This run uses the IHP SG13G2 PDK with a modified .lib file. The gates' delay, capacitance and power values were changed, so the results differ from those of the original IHP SG13G2. The other PDK files (.lef, .gds, wire RC) are unchanged.

`config.mk`:
```
export PLATFORM = ihp-sg13g2
export DESIGN_NAME = ro_meas_sequencer
export DESIGN_NICKNAME = d
export VERILOG_FILES = /design/src/rtl/ro_meas_sequencer_pkg.sv /design/src/rtl/meas_tx_framer.sv /design/src/rtl/ro_meas_sequencer.sv
export SDC_FILE = /design/constraint.sdc
export NUM_CORES = 1
export LEC_CHECK = 0
export BUFFER_PORTS_ARGS = -buffer_cell sg13g2_buf_1
export CAP_MARGIN = 15
export CORE_UTILIZATION = 60
export DETAILED_ROUTE_END_ITERATION = 6
export HOLD_SLACK_MARGIN = 0.06
export LIB_FILES = /design/modified/sg13g2_stdcell_typ_1p20V_25C.lib
export PLACE_DENSITY = 0.81
export SKIP_CTS_REPAIR_TIMING = 1
export SLEW_MARGIN = 40
export SYNTH_ARGS = -nofsm -noshare
export SYNTH_HDL_FRONTEND = slang
export SYNTH_HIERARCHICAL = 1
export SYNTH_SLANG_ARGS = --single-unit
```
`constraint.sdc`:
```
create_clock -name clk -period 2.5 [get_ports clk]
set_input_delay 0.5 -clock clk [delete_from_list [all_inputs] [get_ports clk]]
set_output_delay 0.5 -clock clk [all_outputs]
set_load 0.1 [all_outputs]
```
`src/rtl/ro_meas_sequencer_pkg.sv`:
```
// Shared types and constants for the ring-oscillator measurement sequencer and its UART framer.

package ro_meas_sequencer_pkg;

  typedef enum logic [2:0] {
    StIdle,
    StSel,
    StSettle,
    StWindow,
    StDrain,
    StAccum,
    StSend
  } seq_state_e;

  typedef enum logic [2:0] {
    FrIdle,
    FrWait,
    FrStrobe,
    FrSkip,
    FrFinish
  } fr_state_e;

  localparam logic [7:0] HdrByte = 8'hA5;
  localparam logic       OscInv  = 1'b0;
  localparam logic       OscNand = 1'b1;

  // Packet layout, first byte in the top octet: header, id, avg high, avg low.
  function automatic logic [31:0] pack_pkt(input logic ovf, input logic osc,
                                           input logic [15:0] avg);
    return {HdrByte, ovf, 6'b000000, osc, avg};
  endfunction

endpackage

```
`src/rtl/meas_tx_framer.sv`:
```
// Streams a 4-byte packet through the UART tx handshake; can stop after the byte in flight.

module meas_tx_framer
  import ro_meas_sequencer_pkg::*;
(
  input  logic        clk,
  input  logic        reset,
  input  logic        load_i,
  input  logic [31:0] pkt_i,
  input  logic        abort_i,
  input  logic        tx_busy_i,
  output logic        tx_start_o,
  output logic [7:0]  tx_data_o,
  output logic        pkt_done_o,
  output logic        stopped_o
);

  fr_state_e   state_q;
  logic [31:0] pkt_q;
  logic [1:0]  idx_q;
  logic        abort_q;
  logic        stop;

  assign stop = abort_i | abort_q;

  always_ff @(posedge clk) begin
    if (reset) begin
      state_q    <= FrIdle;
      pkt_q      <= '0;
      idx_q      <= '0;
      abort_q    <= 1'b0;
      tx_start_o <= 1'b0;
      tx_data_o  <= '0;
      pkt_done_o <= 1'b0;
      stopped_o  <= 1'b0;
    end else begin
      tx_start_o <= 1'b0;
      pkt_done_o <= 1'b0;
      stopped_o  <= 1'b0;
      abort_q    <= (state_q != FrIdle) && stop;
      unique case (state_q)
        FrIdle: begin
          if (load_i) begin
            pkt_q   <= pkt_i;
            idx_q   <= '0;
            state_q <= FrWait;
          end
        end
        FrWait: begin
          if (stop) begin
            stopped_o <= 1'b1;
            state_q   <= FrIdle;
          end else if (!tx_busy_i) begin
            tx_start_o <= 1'b1;
            tx_data_o  <= pkt_q[31:24];
            pkt_q      <= {pkt_q[23:0], 8'h00};
            state_q    <= FrStrobe;
          end
        end
        // The UART may not raise busy until after the strobe, so two cycles are ignored.
        FrStrobe: state_q <= FrSkip;
        FrSkip:   state_q <= FrFinish;
        FrFinish: begin
          if (!tx_busy_i) begin
            if (stop) begin
              stopped_o <= 1'b1;
              state_q   <= FrIdle;
            end else if (idx_q == 2'd3) begin
              pkt_done_o <= 1'b1;
              state_q    <= FrIdle;
            end else begin
              idx_q      <= idx_q + 2'd1;
              tx_start_o <= 1'b1;
              tx_data_o  <= pkt_q[31:24];
              pkt_q      <= {pkt_q[23:0], 8'h00};
              state_q    <= FrStrobe;
            end
          end
        end
        default: state_q <= FrIdle;
      endcase
    end
  end

endmodule

```
`src/rtl/ro_meas_sequencer.sv`:
```
// Time-shares the edge counter between the inverter and NAND ring oscillators, averages
// 2^NSampLog2 gated windows per oscillator and sends one framed packet per oscillator.

module ro_meas_sequencer
  import ro_meas_sequencer_pkg::*;
#(
  parameter int unsigned CntW      = 16,
  parameter int unsigned Window    = 10000,
  parameter int unsigned Guard     = 4,
  parameter int unsigned NSampLog2 = 3
) (
  input  logic            clk,
  input  logic            reset,
  input  logic            start_i,
  input  logic [1:0]      osc_mask_i,
  input  logic            abort_i,
  input  logic [CntW-1:0] cnt_value_i,
  input  logic            tx_busy_i,
  output logic            en_inv_o,
  output logic            en_nand_o,
  output logic            osc_sel_o,
  output logic            cnt_clear_o,
  output logic            tx_start_o,
  output logic [7:0]      tx_data_o,
  output logic            busy_o,
  output logic            done_o
);

  localparam int unsigned AccW     = CntW + NSampLog2;
  localparam int unsigned TimerMax = (Window > Guard) ? Window : Guard;
  localparam int unsigned TimerW   = $clog2(TimerMax);
  localparam int unsigned IdxW     = (NSampLog2 > 0) ? NSampLog2 : 1;

  localparam logic [TimerW-1:0] WinLast   = TimerW'(Window - 1);
  localparam logic [TimerW-1:0] GuardLast = TimerW'(Guard - 1);
  localparam logic [TimerW-1:0] ClearAt   = TimerW'(Guard - 2);
  localparam logic [IdxW-1:0]   IdxLast   = IdxW'((1 << NSampLog2) - 1);

  seq_state_e        state_q;
  logic [1:0]        mask_q;
  logic [IdxW-1:0]   idx_q;
  logic [TimerW-1:0] timer_q;
  logic [AccW-1:0]   acc_q;
  logic              ovf_q;
  logic              en_inv_q;
  logic              en_nand_q;
  logic              osc_sel_q;
  logic              cnt_clear_q;
  logic              busy_q;
  logic              done_q;

  logic [AccW-1:0]   acc_sum;
  logic              ovf_sum;
  logic [15:0]       avg16;
  logic              last_sample;
  logic [1:0]        mask_rem;
  logic              fr_load;
  logic [31:0]       fr_pkt;
  logic              fr_pkt_done;
  logic              fr_stopped;

  assign acc_sum     = acc_q + AccW'(cnt_value_i);
  assign ovf_sum     = ovf_q | (&cnt_value_i);
  // Truncating average, zero-extended or cut to the 16-bit packet field.
  assign avg16       = 16'(acc_sum >> NSampLog2);
  assign last_sample = (idx_q == IdxLast);
  assign mask_rem    = (osc_sel_q == OscNand) ? {1'b0, mask_q[0]} : {mask_q[1], 1'b0};
  assign fr_load     = (state_q == StAccum) && last_sample && !abort_i;
  assign fr_pkt      = pack_pkt(ovf_sum, osc_sel_q, avg16);

  meas_tx_framer u_framer (
    .clk        (clk),
    .reset      (reset),
    .load_i     (fr_load),
    .pkt_i      (fr_pkt),
    .abort_i    (abort_i),
    .tx_busy_i  (tx_busy_i),
    .tx_start_o (tx_start_o),
    .tx_data_o  (tx_data_o),
    .pkt_done_o (fr_pkt_done),
    .stopped_o  (fr_stopped)
  );

  always_ff @(posedge clk) begin
    if (reset) begin
      state_q     <= StIdle;
      mask_q      <= '0;
      idx_q       <= '0;
      timer_q     <= '0;
      acc_q       <= '0;
      ovf_q       <= 1'b0;
      en_inv_q    <= 1'b0;
      en_nand_q   <= 1'b0;
      osc_sel_q   <= 1'b0;
      cnt_clear_q <= 1'b0;
      busy_q      <= 1'b0;
      done_q      <= 1'b0;
    end else begin
      cnt_clear_q <= 1'b0;
      done_q      <= 1'b0;
      // SEND aborts are handled by the framer so the byte in flight can finish.
      if (abort_i && (state_q inside {StSel, StSettle, StWindow, StDrain, StAccum})) begin
        state_q   <= StIdle;
        mask_q    <= '0;
        en_inv_q  <= 1'b0;
        en_nand_q <= 1'b0;
        busy_q    <= 1'b0;
      end else begin
        unique case (state_q)
          StIdle: begin
            if (start_i && !abort_i && (osc_mask_i != 2'b00)) begin
              mask_q  <= osc_mask_i;
              busy_q  <= 1'b1;
              state_q <= StSel;
            end
          end
          StSel: begin
            osc_sel_q <= mask_q[0] ? OscInv : OscNand;
            idx_q     <= '0;
            acc_q     <= '0;
            ovf_q     <= 1'b0;
            timer_q   <= '0;
            state_q   <= StSettle;
          end
          StSettle: begin
            if (timer_q == GuardLast) begin
              timer_q   <= '0;
              en_inv_q  <= (osc_sel_q == OscInv);
              en_nand_q <= (osc_sel_q == OscNand);
              state_q   <= StWindow;
            end else begin
              timer_q     <= timer_q + TimerW'(1);
              cnt_clear_q <= (timer_q == ClearAt);
            end
          end
          StWindow: begin
            if (timer_q == WinLast) begin
              timer_q   <= '0;
              en_inv_q  <= 1'b0;
              en_nand_q <= 1'b0;
              state_q   <= StDrain;
            end else begin
              timer_q <= timer_q + TimerW'(1);
            end
          end
          StDrain: begin
            if (timer_q == GuardLast) begin
              timer_q <= '0;
              state_q <= StAccum;
            end else begin
              timer_q <= timer_q + TimerW'(1);
            end
          end
          StAccum: begin
            acc_q <= acc_sum;
            ovf_q <= ovf_sum;
            if (last_sample) begin
              state_q <= StSend;
            end else begin
              idx_q   <= idx_q + IdxW'(1);
              state_q <= StSettle;
            end
          end
          StSend: begin
            if (fr_pkt_done) begin
              mask_q <= mask_rem;
              if (mask_rem != 2'b00) begin
                state_q <= StSel;
              end else begin
                state_q <= StIdle;
                busy_q  <= 1'b0;
                done_q  <= 1'b1;
              end
            end else if (fr_stopped) begin
              state_q <= StIdle;
              mask_q  <= '0;
              busy_q  <= 1'b0;
            end
          end
          default: state_q <= StIdle;
        endcase
      end
    end
  end

  assign en_inv_o    = en_inv_q;
  assign en_nand_o   = en_nand_q;
  assign osc_sel_o   = osc_sel_q;
  assign cnt_clear_o = cnt_clear_q;
  assign busy_o      = busy_q;
  assign done_o      = done_q;

endmodule

```
`ihp-sg13g2_excerpts/config.mk`:
```
# Some lines of ihp-sg13g2/config.mk
# The design's config.mk overrides what is set with ?=.
export DONT_USE_CELLS += \
sg13g2_lgcp_1 \
sg13g2_sighold \
sg13g2_slgcp_1 \
sg13g2_dfrbp_2
export IO_PLACER_V ?= Metal2
export IO_PLACER_H ?= Metal3
export CORE_MARGIN ?= 17.5
export PLACE_DENSITY ?= 0.65
export MIN_ROUTING_LAYER    ?= Metal2
export MAX_ROUTING_LAYER    ?= Metal5
```
`ihp-sg13g2_excerpts/tech.lef`:
```
# Some lines of ihp-sg13g2/lef/sg13g2_tech.lef
LAYER Metal1
  TYPE ROUTING ;
  DIRECTION HORIZONTAL ;
  PITCH 0.42 ;
  WIDTH 0.16 ;
END Metal1
LAYER Metal2
  TYPE ROUTING ;
  DIRECTION VERTICAL ;
  PITCH 0.48 ;
  WIDTH 0.20 ;
END Metal2
LAYER Metal3
  TYPE ROUTING ;
  DIRECTION HORIZONTAL ;
  PITCH 0.42 ;
  WIDTH 0.20 ;
END Metal3
LAYER Metal4
  TYPE ROUTING ;
  DIRECTION VERTICAL ;
  PITCH 0.48 ;
  WIDTH 0.20 ;
END Metal4
LAYER Metal5
  TYPE ROUTING ;
  DIRECTION HORIZONTAL ;
  PITCH 0.42 ;
  WIDTH 0.20 ;
END Metal5
# Some lines of ihp-sg13g2/lef/sg13g2_stdcell.lef
SITE CoreSite
  CLASS CORE ;
  SIZE 0.48 BY 3.78 ;
END CoreSite
```
`ihp-sg13g2_excerpts/setRC.tcl`:
```
# Some lines of ihp-sg13g2/setRC.tcl
# Resistance in kohm and capacitance in pF, per um of wire. Final timing uses extracted values instead.
set_layer_rc -layer Metal2 -resistance 2.53519E-03 -capacitance 1.69121E-04
set_layer_rc -layer Metal3 -resistance 1.54329E-03 -capacitance 1.82832E-04
set_layer_rc -layer Metal4 -resistance 6.31424E-04 -capacitance 1.66454E-04
set_layer_rc -layer Metal5 -resistance 6.84051E-04 -capacitance 8.57431E-05
set_wire_rc -signal -resistance 2.07259E-03 -capacitance 1.73072E-04
set_wire_rc -clock -resistance 2.48603E-03 -capacitance 1.44812E-04
```
`ihp-sg13g2_excerpts/modified/cells.lib`:
```
/* modified .lib: these are not the original PDK's values */
/* An excerpt, not the whole library; the values are the modified ones that the flow read. It holds,
   for a selection of cell families, the type with the most instances after synthesis (run 1). Some
   cells of the worst setup path after layout (run 1) are included. Delay tables are given for some
   arcs of that path, cut to the rows and columns near its slews and loads. Further tables are
   examples, with their first few index points only. Everything else is left out. */
/* /design/modified/sg13g2_stdcell_typ_1p20V_25C.lib (modified) */
library (sg13g2_stdcell_typ_1p20V_25C) {
  delay_model : table_lookup;
  capacitive_load_unit (1,pf);
  leakage_power_unit : "1pW";
  time_unit : "1ns";
  voltage_unit : "1V";
  nom_voltage : 1.2;
  power_lut_template (POWER_7x7ds1) {
    variable_1 : input_transition_time;
    variable_2 : total_output_net_capacitance;
  }
  lu_table_template (TIMING_DELAY_7x7ds1) {
    variable_1 : input_net_transition;
    variable_2 : total_output_net_capacitance;
  }
  power_lut_template (passive_POWER_7x1ds1) {
    variable_1 : input_transition_time;
  }
  cell (sg13g2_a21oi_1) {
    area : 9.072;
    cell_leakage_power : 294.206;
    pin (Y) {
      direction : "output";
      function : "!((A1*A2)+B1)";
      timing () {
        related_pin : "A1";
        timing_sense : negative_unate;
        timing_type : combinational;
        cell_rise (TIMING_DELAY_7x7ds1) {
          index_1 ("0.0186, 0.0966, 0.174");
          index_2 ("0.001, 0.0234, 0.039");
          values ( \
            "0.0375282, 0.142962, 0.214989", \
            "0.0581182, 0.16893, 0.241295", \
            "0.0693893, 0.190762, 0.264048" \
          );
        }
      }
    }
    pin (A1) {
      direction : "input";
      capacitance : 0.00313448;
    }
    pin (A2) {
      direction : "input";
      capacitance : 0.00317147;
    }
    pin (B1) {
      direction : "input";
      capacitance : 0.00299342;
    }
  }
  cell (sg13g2_and2_1) {
    area : 9.072;
    cell_leakage_power : 254.579;
    pin (X) {
      direction : "output";
      function : "(A*B)";
    }
    pin (A) {
      direction : "input";
      capacitance : 0.0030765;
    }
    pin (B) {
      direction : "input";
      capacitance : 0.00306871;
    }
  }
  cell (sg13g2_and3_1) {
    area : 12.7008;
    pin (X) {
      direction : "output";
      function : "(A*B*C)";
      timing () {
        related_pin : "B";
        timing_sense : positive_unate;
        timing_type : combinational;
        cell_fall (TIMING_DELAY_7x7ds1) {
          index_1 ("0.0966, 0.174");
          index_2 ("0.0234, 0.039");
          values ( \
            "0.186978, 0.227909", \
            "0.217104, 0.258101" \
          );
        }
      }
    }
    pin (A) {
      direction : "input";
      capacitance : 0.00306822;
    }
    pin (B) {
      direction : "input";
      capacitance : 0.00304244;
    }
    pin (C) {
      direction : "input";
      capacitance : 0.0030522;
    }
  }
  cell (sg13g2_buf_1) {
    area : 7.2576;
    cell_leakage_power : 156.65;
    pin (X) {
      direction : "output";
      function : "A";
      timing () {
        related_pin : "A";
        timing_sense : positive_unate;
        timing_type : combinational;
        cell_rise (TIMING_DELAY_7x7ds1) {
          index_1 ("0.0186, 0.0966");
          index_2 ("0.001, 0.0234");
          values ( \
            "0.0372757, 0.0864863", \
            "0.0622307, 0.111921" \
          );
        }
      }
    }
    pin (A) {
      direction : "input";
      capacitance : 0.00233129;
    }
  }
  cell (sg13g2_dfrbpq_1) {
    area : 48.9888;
    cell_leakage_power : 1281.4;
    pin (Q) {
      direction : "output";
      function : "IQ";
      timing () {
        related_pin : "CLK";
        timing_sense : non_unate;
        timing_type : rising_edge;
        cell_rise (TIMING_DELAY_7x7ds1) {
          index_1 ("0.0186, 0.0966, 0.174");
          index_2 ("0.001, 0.0234, 0.039");
          values ( \
            "0.143807, 0.203832, 0.243682", \
            "0.178372, 0.238926, 0.278883", \
            "0.201988, 0.26243, 0.302377" \
          );
        }
      }
    }
    pin (CLK) {
      direction : "input";
      capacitance : 0.00393295;
      internal_power () {
        rise_power (passive_POWER_7x1ds1) {
          index_1 ("0.0186, 0.0966, 0.174");
          values ( \
            "0.017233, 0.0166304, 0.0166716" \
          );
        }
      }
    }
    pin (D) {
      direction : "input";
      capacitance : 0.00201586;
    }
    pin (RESET_B) {
      direction : "input";
      capacitance : 0.00722306;
    }
    ff (IQ,IQN) {
      clear : "RESET_B'";
      clocked_on : "CLK";
      next_state : "D";
    }
  }
  cell (sg13g2_inv_1) {
    area : 5.4432;
    cell_leakage_power : 113.406;
    pin (Y) {
      direction : "output";
      function : "!(A)";
      timing () {
        related_pin : "A";
        timing_sense : negative_unate;
        timing_type : combinational;
        cell_rise (TIMING_DELAY_7x7ds1) {
          index_1 ("0.0186, 0.0966, 0.174");
          index_2 ("0.001, 0.0234, 0.039");
          values ( \
            "0.0275567, 0.113762, 0.171704", \
            "0.0533768, 0.170688, 0.230938", \
            "0.0662755, 0.21578, 0.283058" \
          );
        }
      }
    }
    pin (A) {
      direction : "input";
      capacitance : 0.00355564;
    }
  }
  cell (sg13g2_mux2_1) {
    area : 18.144;
    cell_leakage_power : 581.36;
    pin (X) {
      direction : "output";
      function : "(!S*A0)+(S*A1)";
      timing () {
        related_pin : "A1";
        timing_sense : positive_unate;
        timing_type : combinational;
        cell_rise (TIMING_DELAY_7x7ds1) {
          index_1 ("0.0186, 0.0966");
          index_2 ("0.001, 0.0234");
          values ( \
            "0.0628806, 0.125105", \
            "0.090848, 0.154463" \
          );
        }
      }
      internal_power () {
        related_pin : "S";
        rise_power (POWER_7x7ds1) {
          index_1 ("0.0186, 0.0966, 0.174");
          index_2 ("0.001, 0.0234, 0.039");
          values ( \
            "0.0107106, 0.0111597, 0.0111921", \
            "0.0106028, 0.0110291, 0.0110981", \
            "0.010566, 0.0109088, 0.0109815" \
          );
        }
      }
    }
    pin (A0) {
      direction : "input";
      capacitance : 0.00369813;
    }
    pin (A1) {
      direction : "input";
      capacitance : 0.00383653;
    }
    pin (S) {
      direction : "input";
      capacitance : 0.00671691;
    }
  }
  cell (sg13g2_nand2_1) {
    area : 7.2576;
    cell_leakage_power : 120.243;
    pin (Y) {
      direction : "output";
      function : "!(A*B)";
      timing () {
        related_pin : "B";
        timing_sense : negative_unate;
        timing_type : combinational;
        cell_fall (TIMING_DELAY_7x7ds1) {
          index_1 ("0.174, 0.3294");
          index_2 ("0.001, 0.0234");
          values ( \
            "0.0606564, 0.161014", \
            "0.0757131, 0.203021" \
          );
        }
      }
    }
    pin (A) {
      direction : "input";
      capacitance : 0.00352083;
    }
    pin (B) {
      direction : "input";
      capacitance : 0.00363331;
    }
  }
  cell (sg13g2_nor2_1) {
    area : 7.2576;
    cell_leakage_power : 114.434;
    pin (Y) {
      direction : "output";
      function : "!(A+B)";
      timing () {
        related_pin : "B";
        timing_sense : negative_unate;
        timing_type : combinational;
        cell_fall (TIMING_DELAY_7x7ds1) {
          index_1 ("0.0186, 0.0966, 0.174");
          index_2 ("0.001, 0.0234, 0.039");
          values ( \
            "0.0182091, 0.0612047, 0.0898151", \
            "0.0358531, 0.0994182, 0.130469", \
            "0.0452712, 0.12795, 0.164496" \
          );
        }
      }
      internal_power () {
        related_pin : "B";
        rise_power (POWER_7x7ds1) {
          index_1 ("0.0186, 0.0966");
          index_2 ("0.001, 0.0234, 0.039");
          values ( \
            "0.00214703, 0.00254861, 0.00255102", \
            "0.00206685, 0.00230515, 0.00233929" \
          );
        }
      }
    }
    pin (A) {
      direction : "input";
      capacitance : 0.00294946;
    }
    pin (B) {
      direction : "input";
      capacitance : 0.00283149;
    }
  }
  cell (sg13g2_o21ai_1) {
    area : 9.072;
    cell_leakage_power : 238.083;
    pin (Y) {
      direction : "output";
      function : "!((A1+A2)*B1)";
      timing () {
        related_pin : "A2";
        timing_sense : negative_unate;
        timing_type : combinational;
        cell_rise (TIMING_DELAY_7x7ds1) {
          index_1 ("0.0186, 0.0966, 0.174");
          index_2 ("0.001, 0.0234, 0.039");
          values ( \
            "0.0725199, 0.268291, 0.401433", \
            "0.108993, 0.31247, 0.446048", \
            "0.134592, 0.355626, 0.489747" \
          );
        }
      }
    }
    pin (A1) {
      direction : "input";
      capacitance : 0.00401214;
    }
    pin (A2) {
      direction : "input";
      capacitance : 0.00397531;
    }
    pin (B1) {
      direction : "input";
      capacitance : 0.00381946;
    }
  }
  cell (sg13g2_or2_1) {
    area : 9.072;
    cell_leakage_power : 275.748;
    pin (X) {
      direction : "output";
      function : "(A+B)";
      timing () {
        related_pin : "A";
        timing_sense : positive_unate;
        timing_type : combinational;
        cell_rise (TIMING_DELAY_7x7ds1) {
          index_1 ("0.0186, 0.0966");
          index_2 ("0.001, 0.0234");
          values ( \
            "0.0766587, 0.166384", \
            "0.127201, 0.217638" \
          );
        }
      }
    }
    pin (A) {
      direction : "input";
      capacitance : 0.00298719;
    }
    pin (B) {
      direction : "input";
      capacitance : 0.00277952;
    }
  }
  cell (sg13g2_tiehi) {
    area : 7.2576;
    cell_leakage_power : 109.745;
    pin (L_HI) {
      direction : "output";
      function : "1";
    }
  }
  cell (sg13g2_xnor2_1) {
    area : 14.5152;
    cell_leakage_power : 270.726;
    pin (Y) {
      direction : "output";
      function : "!(A^B)";
      timing () {
        related_pin : "B";
        timing_sense : non_unate;
        timing_type : combinational;
        cell_rise (TIMING_DELAY_7x7ds1) {
          index_1 ("0.0186, 0.0966, 0.174");
          index_2 ("0.001, 0.0234");
          values ( \
            "0.049497, 0.189221", \
            "0.0792111, 0.227034", \
            "0.0978465, 0.263022" \
          );
        }
      }
    }
    pin (A) {
      direction : "input";
      capacitance : 0.00803916;
    }
    pin (B) {
      direction : "input";
      capacitance : 0.00727628;
    }
  }
}
```
The following results are with the modified .lib, not the original.
# == Word-level counts from Yosys, hierarchy flattened ==
# Index checks and enable logic that the tools add are counted.
# Widths: inputs -> output; s select.
# word_totals
regBits,97
in_bits,23
out_inout_bits,15
word_cells,167
# op_classes
addsub,4
n_eq_ne,29
muxes,68
bitwise_logic,8
n_reduce_logical,38
# op_table
op,n
$mux 32,6
$pmux 32 s3,1
$pmux 14 s3,1
$mux 8,5
$mux 3,13
$pmux 19 s2,1
$eq 14x2->1 const B,2
$mux 14,2
$pmux 3 s7,1
$add 19x16->19,1
$mux 1,18
$mux 2,9
$ne 2x2->1 const B,8
$pmux 8 s2,1
$reduce_and 16->1,1
$eq 3x3->1 const B,5
$pmux 3 s5,1
$add 14x1->14 const B,1
$eq 14x14->1 const B,1
$reduce_bool 2->1,7
$eq 3x2->1 const B,4
$pmux 1 s2,6
$reduce_and 3->1,4
$reduce_or 4->1,3
23 further kinds,45

# == Depth between registers and ports, before layout ==
# Gate-level depths: netlist (run 1).
# depth
word_depth,5
ltp_mapped,14
depth_no_buf,12

# == Hierarchy ==
# Netlist (run 1), hierarchy kept.
# modules_own_cells
mod,instances,cells_per_inst,area_per_inst_um2,seq_area_each_um2
ro_meas_sequencer,1,476,6573.1,2351.5
meas_tx_framer,1,262,4545.0,2400.5

# == Worst setup path before layout (run 1) ==
# Ideal clock, no wire load.
# synth_path
kind,input to register
from,in cnt_value_i[0]
to,reg u_framer.pkt_q[5]
setup_ns,0.113
arrival_time_ns,1.907
required_time_ns,2.387
slack_ns,0.480
stages,12
n_path_buf,1
cell_sequence,nand2_2 -> o21ai_1 -> nand4_1 -> nand4_1 -> and3_2 -> or3_1 -> buf_4 -> and3_2 -> or2_1 -> xor2_1 -> nand3_1 -> a21oi_1
# synth_between
elab_chain_len,3
# synth_lines
element,line_no,text
"start, declared",ro_meas_sequencer.sv:17,"input logic [CntW-1:0] cnt_value_i,"
$add 19x16->19,ro_meas_sequencer.sv:62,assign acc_sum = acc_q + AccW'(cnt_value_i);
net acc_sum[8],ro_meas_sequencer.sv:52,logic [AccW-1:0] acc_sum;
$mux 32,meas_tx_framer.sv:43,if (load_i) begin
$pmux 32 s3,meas_tx_framer.sv:41,unique case (state_q)
"end signal, assigned",meas_tx_framer.sv:44,pkt_q <= pkt_i;
"end signal, assigned",meas_tx_framer.sv:56,"pkt_q <= {pkt_q[23:0], 8'h00};"
"end signal, assigned",meas_tx_framer.sv:75,"pkt_q <= {pkt_q[23:0], 8'h00};"
"end, declared",meas_tx_framer.sv:19,logic [31:0] pkt_q;
# The timed path passes the listed nets, and every way through them passes these cells. The select of a mux whose other input is x is not followed.
# A chain may end at the register's enable or synchronous reset.

# == Worst setup path after layout (run 1) ==
# layout_path
from,in cnt_value_i[0]
to,reg u_framer.pkt_q[14]
# Same word-level chain as after synthesis.

# == The excerpt's cells in the synthesized netlist (run 1) ==
# synth_cell_usage
cell_type,n,area_um2
nor2_1,106,769.3
dfrbpq_1,97,4751.9
nand2_1,51,370.1
mux2_1,44,798.3
o21ai_1,44,399.2
a21oi_1,38,344.7
buf_1,38,275.8
xnor2_1,24,348.4
inv_1,24,130.6
or2_1,15,136.1
and2_1,14,127.0
and3_1,7,88.9
tiehi,2,14.5
other types (24),234,2563.2
all cells,738,11118.1

# == Cell delays on the worst setup path of the routed design (run 1) ==
# Loads are pin plus wire capacitance. Wire resistance can move a delay away from a plain table lookup.
# layout_launch
kind,input to register
port_arrival_ns,0.5000
# layout_path_arcs
cell_type,pins,edge_in_out,wire_delay_in_ns,input_slew_ns,load_pF,cell_delay_ns
buf_1,A -> X,rise -> rise,0.0000,0.0000,0.0174,0.0673
nand2_2,B -> Y,rise -> fall,0.0001,0.0586,0.0221,0.0776
o21ai_1,A1 -> Y,fall -> rise,0.0002,0.0673,0.0202,0.2739
nand4_1,C -> Y,rise -> fall,0.0002,0.2808,0.0089,0.1748
and3_1,B -> X,fall -> fall,0.0000,0.1377,0.0238,0.2036
nor4_2,A -> Y,fall -> rise,0.0006,0.0946,0.0191,0.2032
nor3_1,B -> Y,rise -> fall,0.0003,0.1846,0.0110,0.0934
o21ai_1,A2 -> Y,fall -> rise,0.0002,0.0617,0.0166,0.2322
nand2_1,B -> Y,rise -> fall,0.0001,0.2403,0.0081,0.1026
xnor2_1,B -> Y,fall -> rise,0.0001,0.0669,0.0061,0.1008
mux2_1,A1 -> X,rise -> rise,0.0001,0.0896,0.0038,0.0962
nor2_1,B -> Y,rise -> fall,0.0000,0.0312,0.0049,0.0292
nor3_1,C -> Y,fall -> rise,0.0001,0.0261,0.0050,0.0774
# layout_capture
arrival_time_ns,2.2343
required_time_ns,2.6216
slack_ns,0.3872

The following results are with the modified .lib, not the original.
==> qor.yml, run 1 <==
finish:
  drive_above_1_share: 0.0453
  num_antenna_cells: 0
  final_cell_mix: "nor2_1, tiehi, dfrbpq_1"
  mostFrequentLayoutCell: "nor2_1"
  syn2layout_area_growth_pct: 13.1
  stdcell_area_um2: 12600
  layout.nets: 915
place:
  placed_area_um2: 12000
  place_congestion: 0.485
  port_buffers: 37
  dpl.hpwl_mm: 15.3
  place_ws_ns: 0.200
clocking:
  path_clk_slew_ns: 0.03
  clkSinkCount: 97
  cts-htree-levels: 4
  tritoncts: "built"
  root_buffer: "buf_4"
  cts_max_path_buffers: 2
  clock_latency_ns: 0.25
  numCtsBuffers: 17
timing:
  fin_ws_ns: 0.387
  rsz0062_at_grt: "false"
  tns_ns: 0
  hold_viol: 0
  finalClockSkew_ns: 0.00534
  period_share: 0.845
  fmax_ghz: 0.473
  worstMarginPinSlew_ns: 0.416
  drv_fanout: 1
  slew_headroom: 0.834
  setup_viol: 0
  period_minus_slack_ns: 2.11
  slew_viol_final: 0
global_routing:
  antenna_found_initial: 0
  grt_max_degree: 17
  grt_overflow: 0
  grt_use_total: 0.0944
  grt_pass1_vias: 5382
  grt_pass1_wl_mm: 32.8
worst_setup_path:
  startpoint: "cnt_value_i[0]"
  cp.arrival_ns: 2.23
  crit_end: "u_framer/pkt_q[14]"
  r2r_cells: 12
  worst_setup_path_end_kind: "register"
  reg2reg_slack_ns: 0.52
  r2r-end: "u_framer/pkt_q[14]"
  path_class: "input pin to register"
  cp.required_ns: 2.62
  startpoint_type: "input pin"
  path_max_fanout: 4
  r2r-start: "acc_q[1]"
yosys:
  avgSynthCellArea_um2: 15.1
  ys_ff_latch: 97
  ys_seq_area_frac: 0.427
  yosysWarnings: 4
  yosysUniqueCellTypes: 37
  syn_inst: 738
  syn_area_um2: 11100
run_status:
  failed_checks: "fanout limit"
  status: "complete, but fails checks"
job:
  maxCapViolCount: 0
routing:
  top_layer: "Metal4"
  metal2Wirelength_mm: 10.8
  drc: 0
  drt_pass1_iterations: 5
  wl_per_cell_um: 21.8
  wl_metal4_um: 994
  wirelength_mm: 19.7
  ant_nets: 0
  via_per_inst: 6.02
  wl_metal3_mm: 7.88
  num_vias: 5444
  drt_iter0_markers: 397
floorplanning:
  num_tap_cells: 0
  initial_core_util: 0.619
  fp.coreArea_um2: 18000
  die-area_um2: 29300
  dieHeight_um: 171
  die_w_um: 171
  rows: 35
  io_pins: 38
power_and_ir_drop:
  ir_drop_mv: 4.22
  power_density_nw_per_um2: 374
  p_leak_nw: 766
worst_hold_path:
  hold_class: "register to register"
final cells by class:
| cell class | instances | area, µm² |
|---|---|---|
| Inverter | 24 | 131 |
| Multi-Input combinational cell | 554 | 5650 |
| Fill cell | 858 | 5390 |
| Tie cell | 111 | 806 |
| Sequential cell | 97 | 4750 |
| Clock buffer | 32 | 610 |
| Timing Repair Buffer | 87 | 631 |
flip-flops by register name, indices dropped and copies added, names as in the netlist, 3 cells and up:
signal              count
u_framer/tx_data_o      8
acc_q                  19
idx_q                   3
timer_q                14
u_framer/pkt_q         32
u_framer/state_q        3
state_q                 3
per-stage QoR:
stage	hold slack, ns	cells	utilization	power, mW
after detailed placement	0.260	873	0.666	3.49
after global placement	0.254	873	0.666	3.49
after floorplan	0.246	846	-	3.46
after CTS	0.268	905	0.700	4.71
final	0.266	905	0.700	4.70
after global routing	0.278	905	0.700	4.79
synthesized netlist by cell type:
library cell	count	area (µm²)
o21ai_1	44	399
inv_1	24	131
buf_1	38	276
a22oi_1	14	152
tiehi	2	14.5
nor3_2	1	16.3
and3_1	7	88.9
nand2_2	1	10.9
and2_1	14	127
a221oi_1	6	87.1
and4_1	1	14.5
or4_1	5	72.6
nor2b_1	14	127
nor2_1	106	769
nand3_1	47	426
xnor2_1	24	348
and2_2	1	10.9
tielo	1	7.26
nand4_1	19	207
a21o_1	14	178
a21oi_1	38	345
buf_2	12	109
or3_1	4	50.8
nor4_1	10	109
buf_4	6	87.1
nor3_1	39	354
nand2_1	51	370
xor2_1	14	203
and3_2	3	38.1
buf_8	4	94.3
nor2_2	1	10.9
or2_1	15	136
nand3b_1	5	63.5
mux2_1	44	798
dfrbpq_1	97	4750
nor4_2	2	43.5
nand2b_1	10	90.7
power breakdown:
part	switching, mW	total [mW]	internal (mW)
clock network	0.499	1.23	0.731
registers	0.00477	3.29	3.29
logic	0.116	0.173	0.0571
kinds of logic after synthesis:
group,synth area share
and+or+nand+nor,0.282
AOI/OAI and AO/OA,0.104
DFF,0.427
buffers and inverters,0.0627
muxes,0.0718
xor gates and xnor gates,0.0496
other,0.00196
worst max-delay path, stage by stage:
cell     delay [ns]
buf_1          0.07
nand2_2        0.08
o21ai_1        0.27
nand4_1        0.17
and3_1         0.20
nor4_2         0.20
nor3_1         0.09
o21ai_1        0.23
nand2_1        0.10
xnor2_1        0.10
mux2_1         0.10
nor2_1         0.03
nor3_1         0.08
routing by layer:
metal / track usage / up-vias
Metal5: 0 / -
Metal4: 0.00373 / 0
Metal3: 0.133 / 198
Metal2: 0.254 / 2426
Metal1: - / 2820
worst min-delay path by stage:
stage                           start                end  slack (ns)  depth (start not counted)
global placement    u_framer/pkt_q[1]  u_framer/pkt_q[1]        0.25                          2
finish              u_framer/pkt_q[4]  u_framer/pkt_q[4]        0.27                          2
CTS                 u_framer/pkt_q[4]  u_framer/pkt_q[4]        0.27                          2
global route        u_framer/pkt_q[4]  u_framer/pkt_q[4]        0.28                          2
detailed placement  u_framer/pkt_q[4]  u_framer/pkt_q[4]        0.26                          2
floorplan           u_framer/pkt_q[6]  u_framer/pkt_q[6]        0.25                          2
(Power assumes the default switching activity.)
==> run 2, diff against run 1 <==
==> constraint.sdc (replaced) <==
create_clock -name clk -period 2.1 [get_ports clk]
set_input_delay 0.42 -clock clk [delete_from_list [all_inputs] [get_ports clk]]
set_output_delay 0.42 -clock clk [all_outputs]
set_load 0.1 [all_outputs]
The following results are with the modified .lib, not the original.
==> qor.yml, run 2 (synthesis results as in run 1) <==
timing:
  slew_headroom: 0.874  # +0.0397
  hold_viol: 0  # unchanged
  rsz0062_at_grt: "false"
  setup_viol: 0  # unchanged
  worstMarginPinSlew_ns: 0.317  # -0.0995 ns
  whs_ns: 0.275  # +0.00895 ns
  drv_fanout: 1  # unchanged
  finalClockSkew_ns: 0.00727  # +0.00193 ns
  fmax_ghz: 0.529
  tns_ns: 0  # unchanged
  slew_viol_final: 0  # unchanged
  period_minus_slack_ns: 1.89
  period_share: 0.901
global_routing:
  grt_pass1_wl_mm: 33.8  # +2.9%
  grt_max_degree: 17  # unchanged
  grt_overflow: 0  # unchanged
  grt_pass1_vias: 5467  # +1.6%
  grt_use_total: 0.0982  # +0.00372
  antenna_found_initial: 0  # unchanged
routing:
  drt_iter0_markers: 370  # -6.8%
  ant_nets: 0  # unchanged
  drt_pass1_iterations: 4  # -1
  wl_per_cell_um: 22.0  # +1.1%
  wl_metal4_um: 767  # -23%
  num_vias: 5534  # +1.7%
  via_per_inst: 6.02  # about the same
  drc: 0  # unchanged
  wirelength_mm: 20.2  # +2.8%
  wl_metal3_mm: 8.00  # +1.5%
  metal2Wirelength_mm: 11.4  # +5.4%
clocking:
  path_clk_slew_ns: 0.03  # about the same
  tritoncts: "built"
  numCtsBuffers: 17  # unchanged
  cts-htree-levels: 4  # unchanged
  clock_latency_ns: 0.26  # about the same
  clkSinkCount: 97  # unchanged
  cts_max_path_buffers: 2  # unchanged
  root_buffer: "buf_4"
worst_setup_path:
  r2r_cells: 9  # -3
  startpoint_type: "input pin"
  cp.required_ns: 2.24  # -0.38 ns
  worst_setup_path_end_kind: "register"
  cp.arrival_ns: 2.03  # -0.20 ns
  path_max_fanout: 5  # +1
  path_class: "input pin to register"
finish:
  largest_register: "u_framer/pkt_q"
  final_cell_mix: "nor2_1, tiehi, buf_1"
  nFillCells: 827  # -3.6%
  mostFrequentLayoutCell: "nor2_1"
  largest_reg_flops: 32  # unchanged
  layout.nets: 930  # +1.6%
  syn2layout_area_growth_pct: 14.1
  seqCellArea_um2: 4750  # unchanged
  multi_input_area_um2: 5650  # unchanged
  drive_above_1_share: 0.0457  # +0.000348
  num_antenna_cells: 0  # unchanged
  largest_registers: "u_framer/pkt_q: 32 flops, acc_q: 19 flops, timer_q: 14 flops"
place:
  port_buffers: 37  # unchanged
  dpl.hpwl_mm: 15.6  # +1.7%
  place_congestion: 0.482  # -0.54%
power_and_ir_drop:
  totalPowerFinal_mw: 5.61  # +19%
  p_leak_nw: 753  # -1.6%
  power_density_nw_per_um2: 442  # +18%
  power_frac_seq: 0.699  # -0.002
  pwr-share-clk: 0.263  # about the same
  ir_drop_mv: 5.90  # +40%
  comb_power_share: 0.037  # about the same
  switching_share: 0.134  # +0.00179
  internal_power_mw: 4.86  # +19%
  power_switching_mw: 0.750  # +21%
floorplanning:
  die-area_um2: 29300  # unchanged
  initial_core_util: 0.619  # unchanged
  fp.coreArea_um2: 18000  # unchanged
  dieHeight_um: 171  # unchanged
  die_w_um: 171  # unchanged
  rows: 35  # unchanged
  num_tap_cells: 0  # unchanged
  io_pins: 38  # unchanged
worst_hold_path:
  hold_class: "register to register"
  hold_depth: 2  # unchanged
run_status:
  status: "complete, but fails checks"
  failed_checks: "fanout limit"
job:
  maxCapViolCount: 0  # unchanged
run 2: changes by cell type in the layout (fill, tap and decap cells not counted):
cell,before,now
buf_1,87,101
buf_2,0,1
run 2: cell type report:
| type | count | share of cell area |
|---|---|---|
| Multi-Input combinational cell | 554 | 0.445 |
| Sequential cell | 97 | 0.375 |
| Tie cell | 111 | 0.0635 |
| Timing Repair Buffer | 102 | 0.0585 |
| Clock buffer | 32 | 0.0480 |
| Inverter | 24 | 0.0103 |
run 2: power groups by stage:
stage          Sequential [mW]  Combinational [mW]  Clock (mW)
4_1_cts                   3.92               0.204        1.50
3_3_place_gp              3.96               0.199           0
2_1_floorplan             3.96               0.156           0
3_5_place_dp              3.96               0.203           0
5_1_grt                   3.92               0.232        1.58
6_report                  3.92               0.210        1.48
run 2: path summary, 6_finish.rpt:
| path | endpoint | slack (ns) | from |
|---|---|---|---|
| setup / recovery | u_framer/pkt_q[5] | 0.21 | cnt_value_i[3] |
| hold / removal | u_framer/pkt_q[0] | 0.27 | u_framer/pkt_q[0] |
| setup reg to reg | timer_q[13] | 0.22 | state_q[0] |
| hold reg to reg | u_framer/pkt_q[0] | 0.27 | u_framer/pkt_q[0] |
run 2: critical path: stages:
cell and delay [ns]:
buf_1 0.08, or2_1 0.20, and2_1 0.12, nand4_1 0.06, nand4_1 0.18, and3_2 0.20, or3_1 0.24, and3_2 0.15
or2_1 0.16, xor2_1 0.09, nand3_1 0.07, a21oi_1 0.07
run 2: metal layers:
layer / GRT usage / up-vias / part of all wire
Metal2: 0.266 / 2497 / 0.56
Metal1: - / 2847 / -
Metal5: 0 / - / 0.0038
Metal3: 0.140 / 180 / 0.40
Metal4: 0.000311 / 10 / 0.038
run 2: stage by stage:
| stage | setup WS (ns) | instance area [µm²] | utilization | cells |
|---|---|---|---|---|
| after floorplan | 0.160 | 11900 | - | 846 |
| after global placement | 0.0552 | 12100 | 0.672 | 888 |
| after detailed placement | -0.0199 | 12100 | 0.672 | 888 |
| after CTS | 0.233 | 12700 | 0.706 | 920 |
| after global routing | 0.0861 | 12700 | 0.706 | 920 |
| final | 0.208 | 12700 | 0.706 | 920 |
==> run 3, diff against run 2 <==
--- a/config.mk
+++ b/config.mk
@@ -5,6 +5,7 @@
 export SDC_FILE = /design/constraint.sdc
 export NUM_CORES = 1
 export LEC_CHECK = 0
+export ABC_AREA = 1
 export BUFFER_PORTS_ARGS = -buffer_cell sg13g2_buf_1
 export CAP_MARGIN = 15
 export CORE_UTILIZATION = 60
@@ -12,7 +13,9 @@
 export HOLD_SLACK_MARGIN = 0.06
 export LIB_FILES = /design/modified/sg13g2_stdcell_typ_1p20V_25C.lib
 export PLACE_DENSITY = 0.81
+export SETUP_SLACK_MARGIN = 0.3
 export SKIP_CTS_REPAIR_TIMING = 1
+export SKIP_LAST_GASP = 1
 export SLEW_MARGIN = 40
 export SYNTH_ARGS = -nofsm -noshare
 export SYNTH_HDL_FRONTEND = slang
The following results are with the modified .lib, not the original.
==> qor.yml, run 3 <==
run_status:
  failed_checks: "fanout limit"
  status: "complete, but fails checks"
floorplanning:
  initial_core_util: 0.611  # -0.00762
  num_tap_cells: 0  # unchanged
  io_pins: 38  # unchanged
  dieHeight_um: 169  # -1.1%
  rows: 35  # unchanged
  die-area_um2: 28700  # -2.1%
  fp.coreArea_um2: 17700  # -1.4%
  die_w_um: 169  # -1.1%
power_and_ir_drop:
  totalPowerFinal_mw: 6.29  # +12%
  power_frac_seq: 0.659  # -0.040
  ir_drop_mv: 13.9  # +140%
  pwr-share-clk: 0.231  # -0.032
  comb_power_share: 0.111  # +0.074
  switching_share: 0.175  # +0.0408
  power_density_nw_per_um2: 478  # +8.0%
  p_leak_nw: 630  # -16%
  power_switching_mw: 1.10  # +46%
  internal_power_mw: 5.19  # +6.9%
worst_setup_path:
  path_class: "input pin to register"
  cp.required_ns: 2.24  # about the same
  cp.arrival_ns: 2.13  # +0.10 ns
  r2r-end: "acc_q[1]"
  startpoint_type: "input pin"
  worst_setup_path_end_kind: "register"
  cp_slowest_stage_delay_ns: 0.07  # -0.17 ns
  path_max_fanout: 3  # -2
  critPathSlowestCell: "buf_1"
  cp_common_cell: "buf_1"
  reg2reg_slack_ns: 0.13  # -0.09 ns
  r2r_cells: 30  # +21
  r2r-start: "acc_q[0]"
clocking:
  path_clk_slew_ns: 0.03  # about the same
  clkSinkCount: 97  # unchanged
  cts_max_path_buffers: 2  # unchanged
  clock_latency_ns: 0.26  # about the same
  root_buffer: "buf_4"
  numCtsBuffers: 17  # unchanged
  tritoncts: "built"
  cts-htree-levels: 4  # unchanged
global_routing:
  grt_pass1_vias: 5299  # -3.1%
  grt_max_degree: 17  # unchanged
  grt_overflow: 0  # unchanged
  antenna_found_initial: 0  # unchanged
  grt_pass1_wl_mm: 30.1  # -11%
  grt_use_total: 0.0882  # -0.00995
routing:
  drc: 0  # unchanged
  drt_iter0_markers: 336  # -9.2%
  drt_pass1_iterations: 4  # unchanged
  via_per_inst: 5.15  # -14%
  num_vias: 5654  # +2.2%
  wl_per_cell_um: 17.3  # -21%
  wirelength_mm: 19.0  # -6.2%
  ant_nets: 0  # unchanged
yosys:
  synth_most_common_cell: "nor2_1"
  synth_top_area_cell: "dfrbpq_1"
  yosysUniqueCellTypes: 34  # -8.1%
  syn_area_um2: 10800  # -2.6%
  ys_top_cells_by_count: "nor2_1, nand2_1, dfrbpq_1"
  ys_seq_area_frac: 0.439  # +0.0115
  dominantRegCellSynth: "dfrbpq_1"
  avgSynthCellArea_um2: 13.0  # -14%
  ys_ff_latch: 97  # unchanged
  syn_inst: 836  # +13%
  synth_top_area_frac: 0.439  # +0.0115
  synthTopCellsByArea: "dfrbpq_1, nor2_1, nand2_1"
  yosysWarnings: 4  # unchanged
timing:
  slew_headroom: 0.874  # about the same
  drv_fanout: 1  # unchanged
  tns_ns: 0  # unchanged
  slew_viol_final: 0  # unchanged
  finalClockSkew_ns: 0.00746  # +0.000192 ns
  rsz0062_at_grt: "true"
  period_share: 0.945  # +0.0445
  fmax_ghz: 0.504  # -4.7%
  setup_viol: 0  # unchanged
  period_minus_slack_ns: 1.99  # +0.0935 ns
  worstMarginPinSlew_ns: 0.315  # -0.00179 ns
  hold_viol: 0  # unchanged
worst_hold_path:
  hold_class: "register to register"
  hold_end: "busy_o"
  hold_depth: 2  # unchanged
  min_from: "busy_o"
finish:
  instances_no_fill: 1098  # +19%
  largest_register: "u_framer/pkt_q"
  num_antenna_cells: 0  # unchanged
  stdcell_area_um2: 13200  # +3.9%
  syn2layout_area_growth_pct: 21.7
  largest_reg_flops: 32  # unchanged
  mostFrequentLayoutCell: "buf_1"
  largest_registers: "u_framer/pkt_q: 32 flops, acc_q: 19 flops, timer_q: 14 flops"
  layout.nets: 1108  # +19%
  final_cell_mix: "buf_1, nor2_1, nand2_1"
  fin_util: 0.744  # +0.0378
  drive_above_1_share: 0.100  # +0.0545
job:
  maxCapViolCount: 0  # unchanged
place:
  dp.cells: 994  # +12%
  dpl.hpwl_mm: 13.5  # -13%
  port_buffers: 37  # unchanged
  place_congestion: 0.471  # -2.2%
  placed_area_um2: 11900  # -1.1%
-- run 3: worst max-delay path by stage --
stage                         startpoint            endpoint  slack, ns  cells after the start
after floorplan           cnt_value_i[2]  u_framer/pkt_q[15]       0.26                     26
after global placement    cnt_value_i[0]  u_framer/pkt_q[12]       0.07                     28
after detailed placement  cnt_value_i[0]  u_framer/pkt_q[15]      0.006                     27
after CTS                 cnt_value_i[0]  u_framer/pkt_q[15]       0.27                     27
after global routing            acc_q[0]            acc_q[1]       0.03                     30
final                     cnt_value_i[0]            acc_q[1]       0.11                     32
-- run 3: through the flow --
| stage | hold slack [ns] | worst slack, ns |
|---|---|---|
| 3_3_place_gp | 0.246 | 0.0703 |
| 5_1_grt | 0.278 | 0.0280 |
| 3_5_place_dp | 0.250 | 0.00645 |
| 4_1_cts | 0.258 | 0.272 |
| 6_report | 0.254 | 0.115 |
| 2_1_floorplan | 0.230 | 0.263 |
-- run 3: area by class of cell --
type | count | area, µm²
multi-input cells | 602 | 5230
flip-flops and latches | 97 | 4760
fillers | 873 | 4540
repair buffers | 148 | 1120
tie cells | 111 | 806
inverters | 108 | 642
clock buffers | 32 | 610
-- run 3: metal layers --
layer,routed length (µm),GRT usage
Metal5,0,0
Metal4,848,0
Metal3,7770,0.132
Metal2,10400,0.231
-- run 3: worst max-delay path: cells and delay by family --
kind	cells	cell delay, ns
buf+inv	28	1.45
compound gates	3	0.18
simple gates	1	0.06
-- run 3: power groups by stage --
stage          sequential (mW)  clock [mW]  combinational [mW]
2_1_floorplan             4.20           0               0.444
3_3_place_gp              4.18           0               0.601
3_5_place_dp              4.18           0               0.608
4_1_cts                   4.14        1.48               0.620
5_1_grt                   4.15        1.55               0.786
6_report                  4.14        1.45               0.696
-- run 3: kinds of logic (layout without fill, tap and decap cells) --
logic type             Yosys count  count (layout)  share of synthesized area
AO/OA/AOI/OAI                   78              78                     0.0689
XOR/XNOR                         7               7                    0.00939
buffers and inverters          134             288                     0.0804
flip-flops                      97              97                      0.439
other                            3             111                    0.00201
AND/OR/NAND/NOR                517             517                      0.400
